File: src/rtl/intra_pred_uv_seq.sv
// Sequential VP8 chroma intra predictor: builds U then V prediction rows in DC/V/H/TM mode
// and streams them one row per beat over a valid/ready handshake.
module intra_pred_uv_seq #(
   parameter int BIT_WIDTH  = 8,
   parameter int BLOCK_SIZE = 8
) (
   input  logic                             clk,
   input  logic                             rst,
   input  logic                             start,
   input  logic [1:0]                       mode,
   input  logic                             top_avail,
   input  logic                             left_avail,
   input  logic [BIT_WIDTH-1:0]             top_left_u,
   input  logic [BIT_WIDTH-1:0]             top_left_v,
   input  logic [BIT_WIDTH*BLOCK_SIZE-1:0]  top_u,
   input  logic [BIT_WIDTH*BLOCK_SIZE-1:0]  top_v,
   input  logic [BIT_WIDTH*BLOCK_SIZE-1:0]  left_u,
   input  logic [BIT_WIDTH*BLOCK_SIZE-1:0]  left_v,
   output logic                             busy,
   output logic                             out_valid,
   input  logic                             out_ready,
   output logic [BIT_WIDTH*BLOCK_SIZE-1:0]  out_data,
   output logic                             out_chan,
   output logic [$clog2(BLOCK_SIZE)-1:0]    out_row,
   output logic                             done
);

   localparam int BW    = BIT_WIDTH;
   localparam int RW    = $clog2(BLOCK_SIZE);
   localparam int ROW_W = BW * BLOCK_SIZE;
   localparam int ACC_W = BW + RW + 1;
   localparam int TM_W  = BW + 2;
   localparam logic [RW:0] LAST_BEAT = {(RW+1){1'b1}};

   typedef enum logic [1:0] {
      ST_IDLE = 2'd0,
      ST_SUM  = 2'd1,
      ST_EMIT = 2'd2
   } state_t;

   state_t             state_q, state_d;
   logic [1:0]         mode_q;
   logic               top_av_q, left_av_q;
   logic [BW-1:0]      tl_u_q, tl_v_q;
   logic [ROW_W-1:0]   top_u_q, top_v_q, left_u_q, left_v_q;
   logic [BW-1:0]      dc_u_q, dc_v_q, dc_u_d, dc_v_d;
   logic [RW:0]        beat_q, beat_d;
   logic               busy_q, busy_d, valid_q, valid_d, done_q, done_d;
   logic [ROW_W-1:0]   data_q;
   logic               chan_q;
   logic [RW-1:0]      row_q;
   logic               capture_s, load_s;
   logic [ROW_W-1:0]   row_s, top_s, left_s;
   logic [BW-1:0]      tl_s, dc_s, lp_s;

   function automatic logic [BW-1:0] dc_calc(input logic [ROW_W-1:0] top_e,
                                             input logic [ROW_W-1:0] left_e,
                                             input logic ta, input logic la);
      logic [ACC_W-1:0] st, sl, acc;
      st = '0;
      sl = '0;
      for (int i = 0; i < BLOCK_SIZE; i++) begin
         st = st + ACC_W'(top_e[i*BW +: BW]);
         sl = sl + ACC_W'(left_e[i*BW +: BW]);
      end
      case ({ta, la})
         2'b11:   acc = (st + sl + ACC_W'(BLOCK_SIZE)) >> (RW + 1);
         2'b10:   acc = (st + ACC_W'(BLOCK_SIZE / 2)) >> RW;
         2'b01:   acc = (sl + ACC_W'(BLOCK_SIZE / 2)) >> RW;
         default: acc = ACC_W'(1'b1) << (BW - 1);
      endcase
      return acc[BW-1:0];
   endfunction

   function automatic logic [BW-1:0] tm_pix(input logic [BW-1:0] t, input logic [BW-1:0] l,
                                            input logic [BW-1:0] c);
      logic signed [TM_W-1:0] s;
      s = $signed({2'b00, t}) + $signed({2'b00, l}) - $signed({2'b00, c});
      if (s[TM_W-1]) begin
         return '0;
      end else if (s[TM_W-2]) begin
         return '1;
      end else begin
         return s[BW-1:0];
      end
   endfunction

   // DC values from the latched edges
   always_comb begin
      dc_u_d = dc_calc(top_u_q, left_u_q, top_av_q, left_av_q);
      dc_v_d = dc_calc(top_v_q, left_v_q, top_av_q, left_av_q);
   end

   // Control FSM: next state, beat counter and handshake outputs
   always_comb begin
      state_d   = state_q;
      busy_d    = busy_q;
      valid_d   = valid_q;
      done_d    = 1'b0;
      beat_d    = beat_q;
      capture_s = 1'b0;
      load_s    = 1'b0;
      case (state_q)
         ST_IDLE: begin
            if (start) begin
               capture_s = 1'b1;
               busy_d    = 1'b1;
               state_d   = ST_SUM;
            end else begin
               state_d   = ST_IDLE;
            end
         end
         ST_SUM: begin
            beat_d  = '0;
            load_s  = 1'b1;
            valid_d = 1'b1;
            state_d = ST_EMIT;
         end
         ST_EMIT: begin
            if (valid_q && out_ready) begin
               if (beat_q == LAST_BEAT) begin
                  state_d = ST_IDLE;
                  busy_d  = 1'b0;
                  valid_d = 1'b0;
                  done_d  = 1'b1;
               end else begin
                  beat_d  = beat_q + (RW+1)'(1'b1);
                  load_s  = 1'b1;
               end
            end else begin
               state_d = ST_EMIT;
            end
         end
         default: begin
            state_d = ST_IDLE;
            busy_d  = 1'b0;
            valid_d = 1'b0;
         end
      endcase
   end

   // Row generator for the beat about to be loaded; the SUM cycle uses the fresh DC value
   always_comb begin
      row_s = '0;
      if (beat_d[RW]) begin
         top_s  = top_v_q;
         left_s = left_v_q;
         tl_s   = tl_v_q;
         dc_s   = (state_q == ST_SUM) ? dc_v_d : dc_v_q;
      end else begin
         top_s  = top_u_q;
         left_s = left_u_q;
         tl_s   = tl_u_q;
         dc_s   = (state_q == ST_SUM) ? dc_u_d : dc_u_q;
      end
      lp_s = left_s[beat_d[RW-1:0]*BW +: BW];
      for (int i = 0; i < BLOCK_SIZE; i++) begin
         case (mode_q)
            2'd0:    row_s[i*BW +: BW] = dc_s;
            2'd1:    row_s[i*BW +: BW] = top_s[i*BW +: BW];
            2'd2:    row_s[i*BW +: BW] = lp_s;
            default: row_s[i*BW +: BW] = tm_pix(top_s[i*BW +: BW], lp_s, tl_s);
         endcase
      end
   end

   // State, handshake and output registers
   always_ff @(posedge clk) begin
      if (rst) begin
         state_q <= ST_IDLE;
         busy_q  <= 1'b0;
         valid_q <= 1'b0;
         done_q  <= 1'b0;
         beat_q  <= '0;
         data_q  <= '0;
         chan_q  <= 1'b0;
         row_q   <= '0;
      end else begin
         state_q <= state_d;
         busy_q  <= busy_d;
         valid_q <= valid_d;
         done_q  <= done_d;
         beat_q  <= beat_d;
         if (load_s) begin
            data_q <= row_s;
            chan_q <= beat_d[RW];
            row_q  <= beat_d[RW-1:0];
         end
      end
   end

   // Operand capture at start acceptance and DC registration in SUM
   always_ff @(posedge clk) begin
      if (rst) begin
         mode_q    <= 2'd0;
         top_av_q  <= 1'b0;
         left_av_q <= 1'b0;
         tl_u_q    <= '0;
         tl_v_q    <= '0;
         top_u_q   <= '0;
         top_v_q   <= '0;
         left_u_q  <= '0;
         left_v_q  <= '0;
         dc_u_q    <= '0;
         dc_v_q    <= '0;
      end else begin
         if (capture_s) begin
            mode_q    <= mode;
            top_av_q  <= top_avail;
            left_av_q <= left_avail;
            tl_u_q    <= top_left_u;
            tl_v_q    <= top_left_v;
            top_u_q   <= top_u;
            top_v_q   <= top_v;
            left_u_q  <= left_u;
            left_v_q  <= left_v;
         end
         if (state_q == ST_SUM) begin
            dc_u_q <= dc_u_d;
            dc_v_q <= dc_v_d;
         end
      end
   end

   assign busy      = busy_q;
   assign out_valid = valid_q;
   assign out_data  = data_q;
   assign out_chan  = chan_q;
   assign out_row   = row_q;
   assign done      = done_q;

endmodule

File: config.mk
export PLATFORM = asap7
export DESIGN_NAME = intra_pred_uv_seq
export DESIGN_NICKNAME = d
export VERILOG_FILES = /design/src/rtl/intra_pred_uv_seq.sv
export SDC_FILE = /design/constraint.sdc
export NUM_CORES = 2
export LEC_CHECK = 0
export BUFFER_PORTS_ARGS = -buffer_cell BUFx2_ASAP7_75t_R
export CAP_MARGIN = 20
export CORE_MARGIN = 1
export CORE_UTILIZATION = 50
export CORNER = TC
export CTS_BUF_LIST = BUFx16f_ASAP7_75t_R
export CTS_CLUSTER_SIZE = 20
export DETAILED_ROUTE_END_ITERATION = 10
export PLACE_DENSITY = 0.72
export SYNTH_ARGS = -nofsm -noshare
export SYNTH_HDL_FRONTEND = slang
export SYNTH_SLANG_ARGS = --single-unit
export TNS_END_PERCENT = 10
File: constraint.sdc
# times in ps, capacitances in fF
create_clock -name clk -period 1490 [get_ports clk]
set_input_delay 298 -clock clk [delete_from_list [all_inputs] [get_ports clk]]
set_output_delay 298 -clock clk [all_outputs]
set_load 0.5 [all_outputs]
==> flow_metrics.tcl <==
set metrics [dict create \
    outcome "complete, but fails checks" \
    violations "slew limit" \
    clkSlewWorstSetupHoldPaths_ps 15 \
    io_pins 351 \
    dieHeight_um 30.1 \
    slew_viol_final 44 \
    path_class "in -> reg" \
    power_frac_clock 0.080 \
    cts_buffers 23 \
    p_per_area_nw_per_um2 6490 \
    cts_max_level 1 \
    die_area_sq_um 906 \
    cts_root_buffer "BUFx16f" \
    dpl_worst_slack_ps 208 \
    grt_usage 0.141 \
    fin_crit_sh 0.816 \
    area.sequential_sq_um 108 \
    io_buffers 350 \
    syn_inst 3047 \
    synthArstFlopShare 0 \
    hold_violations 0 \
    hpwl_um 8760 \
    ys_warn_count 1 \
    core_sq_um 779 \
    synth_compound_area_frac 0.275 \
    fin_nets 3824 \
    fill_cells 3848 \
    wl_per_cell_um 3.09 \
    fin_ws_ps 273 \
    critical_path.max_stage_delay_ps 113 \
    grt_max_degree 181 \
    via_per_inst 8.31 \
    ant_nets 0 \
    synth_comb_area_leader "compound AO/OA/AOI/OAI gates" \
    power_frac_comb 0.786 \
    start_kind "input port" \
    syn-cell-area_sq_um 395 \
    yosysTopAreaCell "DFFHQNx1" \
    critPathTopFamily "compound AO/OA/AOI/OAI gates" \
    fp.dieW_um 30.1 \
    p_leak_nw 334 \
    dr.first_iter.drc_count 991 \
    cp_max_fo 27 \
    ys_types 46 \
    ys_seq_elements 369 \
    syn_to_final_growth_pct 7.57 \
    antennaDiodeCount 0 \
    p_seq_frac 0.135 \
    cts_tree "built" \
    min_path_type "reg -> reg" \
    p_int_mw 1.53 \
    r2r_setup_slack_ps 287 \
    grt_pass1_wl_um 15800 \
    drcViolationCount 0 \
    drt-total-wl_um 10900 \
    wl_m4_um 1600 \
    crit_path_end_kind "flip-flop" \
    cts_repair_resize_count 0 \
    worst_pin_slew_ps 351 \
    synthTopCellsByArea "DFFHQNx1 27%, FAx1 15%, OA211x2 9.9%" \
    yosys.area.top_type_share 0.273 \
    max-vdd-ir-drop_uv 5760 \
    clk_path_buf_depth 3 \
    setup_viol 0 \
    finalWeightedCongestion 0.672 \
    ys_seq_area_frac 0.273 \
    ys.flop_type "DFFHQNx1" \
    switchingPower_mw 1.22 \
    skew_ps 8.30 \
    syn_avg_cell_area_sq_um 0.130 \
    synthAdderAreaFrac 0.164 \
    synth_simple_gate_area_frac 0.153 \
    critPathSlowestCell "AO22x1" \
    synthXorXnorAreaFrac 0.0489 \
    max-cap-violations 0 \
    clkLatencyLatePin_ps 81 \
    crit_top_cell "FAx1" \
    grt_pass1_vias 26600 \
    drt-m2-wl_um 3660 \
    period_minus_slack_ps 1217 \
    fmax_mhz 822 \
    max_slew_margin -0.0981 \
    cp.required_ps 1558 \
    via_count 29300 \
    initial_core_util 0.506 \
    ctsHoldBuffers 0 \
    setup_tns_ps 0 \
    drt-pass1-iter-count 8 \
    drive_above_1_share 0.386 \
    grt_overflow_total 0 \
    dr_wl_m3_um 5250 \
    multi_input_area_sq_um 253 \
    crit_arrival_ps 1285 \
    cts_setup_buffers 0 \
    grt_setup_unrepaired "false" \
    clock_sinks 369 \
    critical_path_buf_inv_count 7 \
    num_rows 103 \
    syn_nets 3620 \
    swShare 0.443 \
]
## area by class of cell
cell class / count / area share
repair buffers: 376 / 0.0682
inverters: 427 / 0.0442
clock buffers: 24 / 0.0181
clock inverters: 10 / 0.00172
multi-input cells: 2054 / 0.597
well taps: 258 / 0.0177
flip-flops and latches: 369 / 0.253
## synth_stat cells, types with 39 or more instances
cell	count
OR3x1	41
NOR2x1	49
XNOR2x2	82
FAx1	293
NAND2x1	340
DFFHQNx1	369
AO21x1	212
MAJx2	39
BUFx2	182
OA21x2	119
AOI221x1	51
INVx1	426
OAI21x1	61
OA211x2	335
AOI21x1	39
AND2x2	167
## stage by stage
step	instance area (sq um)	instances	total power, mW	hold slack (ps)	util
after global placement	415	3477	2.49	58.5	0.532
final	425	3518	2.76	58.4	0.545
after floorplan	395	3047	2.31	56.3	-
after global routing	425	3518	2.84	60.8	0.545
after CTS	424	3513	2.73	58.7	0.543
after detailed placement	415	3479	2.52	58.0	0.533
## metal layers
layer | GRT usage | up-vias | share of wire
M4 | 0.0490 | 313 | 0.15
M2 | 0.327 | 16400 | 0.34
M5 | 0.0276 | 4 | 0.034
M6 | 0 | 0 | 0
M7 | 0 | - | 0
M1 | - | 10000 | -
M3 | 0.285 | 2518 | 0.48
## kinds of logic after synthesis
kind of cell    Yosys count
compound gates          924
xor+xnor                120
fa+ha+maj               332
buf+inv                 624
flops                   369
simple gates            678
## sequential cells by signal, summed over array words and instances (netlist names)
name	flops
left_u_q	64
done	1
out_valid	1
mode_q	2
out_chan	1
top_u_q	64
dc_v_q	8
left_av_q	1
tl_u_q	8
left_v_q	64
tl_v_q	8
out_data	64
dc_u_q	8
busy	1
out_row	3
top_v_q	64
beat_q	4
state_q	2
top_av_q	1
## power groups by stage
stage | registers [mW] | logic [mW] | clock network, mW
floorplan | 0.370 | 1.94 | 0
global placement | 0.379 | 2.11 | 0
detailed placement | 0.379 | 2.14 | 0
CTS | 0.371 | 2.14 | 0.220
global route | 0.372 | 2.24 | 0.229
finish | 0.371 | 2.17 | 0.220
## cell usage in the layout (no fill, tap or decap), types with 61 or more instances in the layout
cell type / instances
INVx1: 427
DFFHQNx1: 369
BUFx2: 350
NAND2x1: 340
OA211x2: 335
FAx1: 293
AO21x1: 211
AND2x2: 167
OA21x2: 119
XNOR2x2: 82
OAI21x1: 61
## path summary, 6_finish.rpt
check	end	from	depth (start not counted)
setup / recovery	out_data[7]$_SDFFE_PP0P_	out_ready	25
hold / removal	dc_v_q[4]$_SDFF_PP0_	dc_v_q[4]$_SDFF_PP0_	1
setup reg to reg	out_data[6]$_SDFFE_PP0P_	top_u_q[12]$_SDFFE_PP0P_	19
hold reg to reg	dc_v_q[4]$_SDFF_PP0_	dc_v_q[4]$_SDFF_PP0_	1
(Power assumes the default switching activity.)
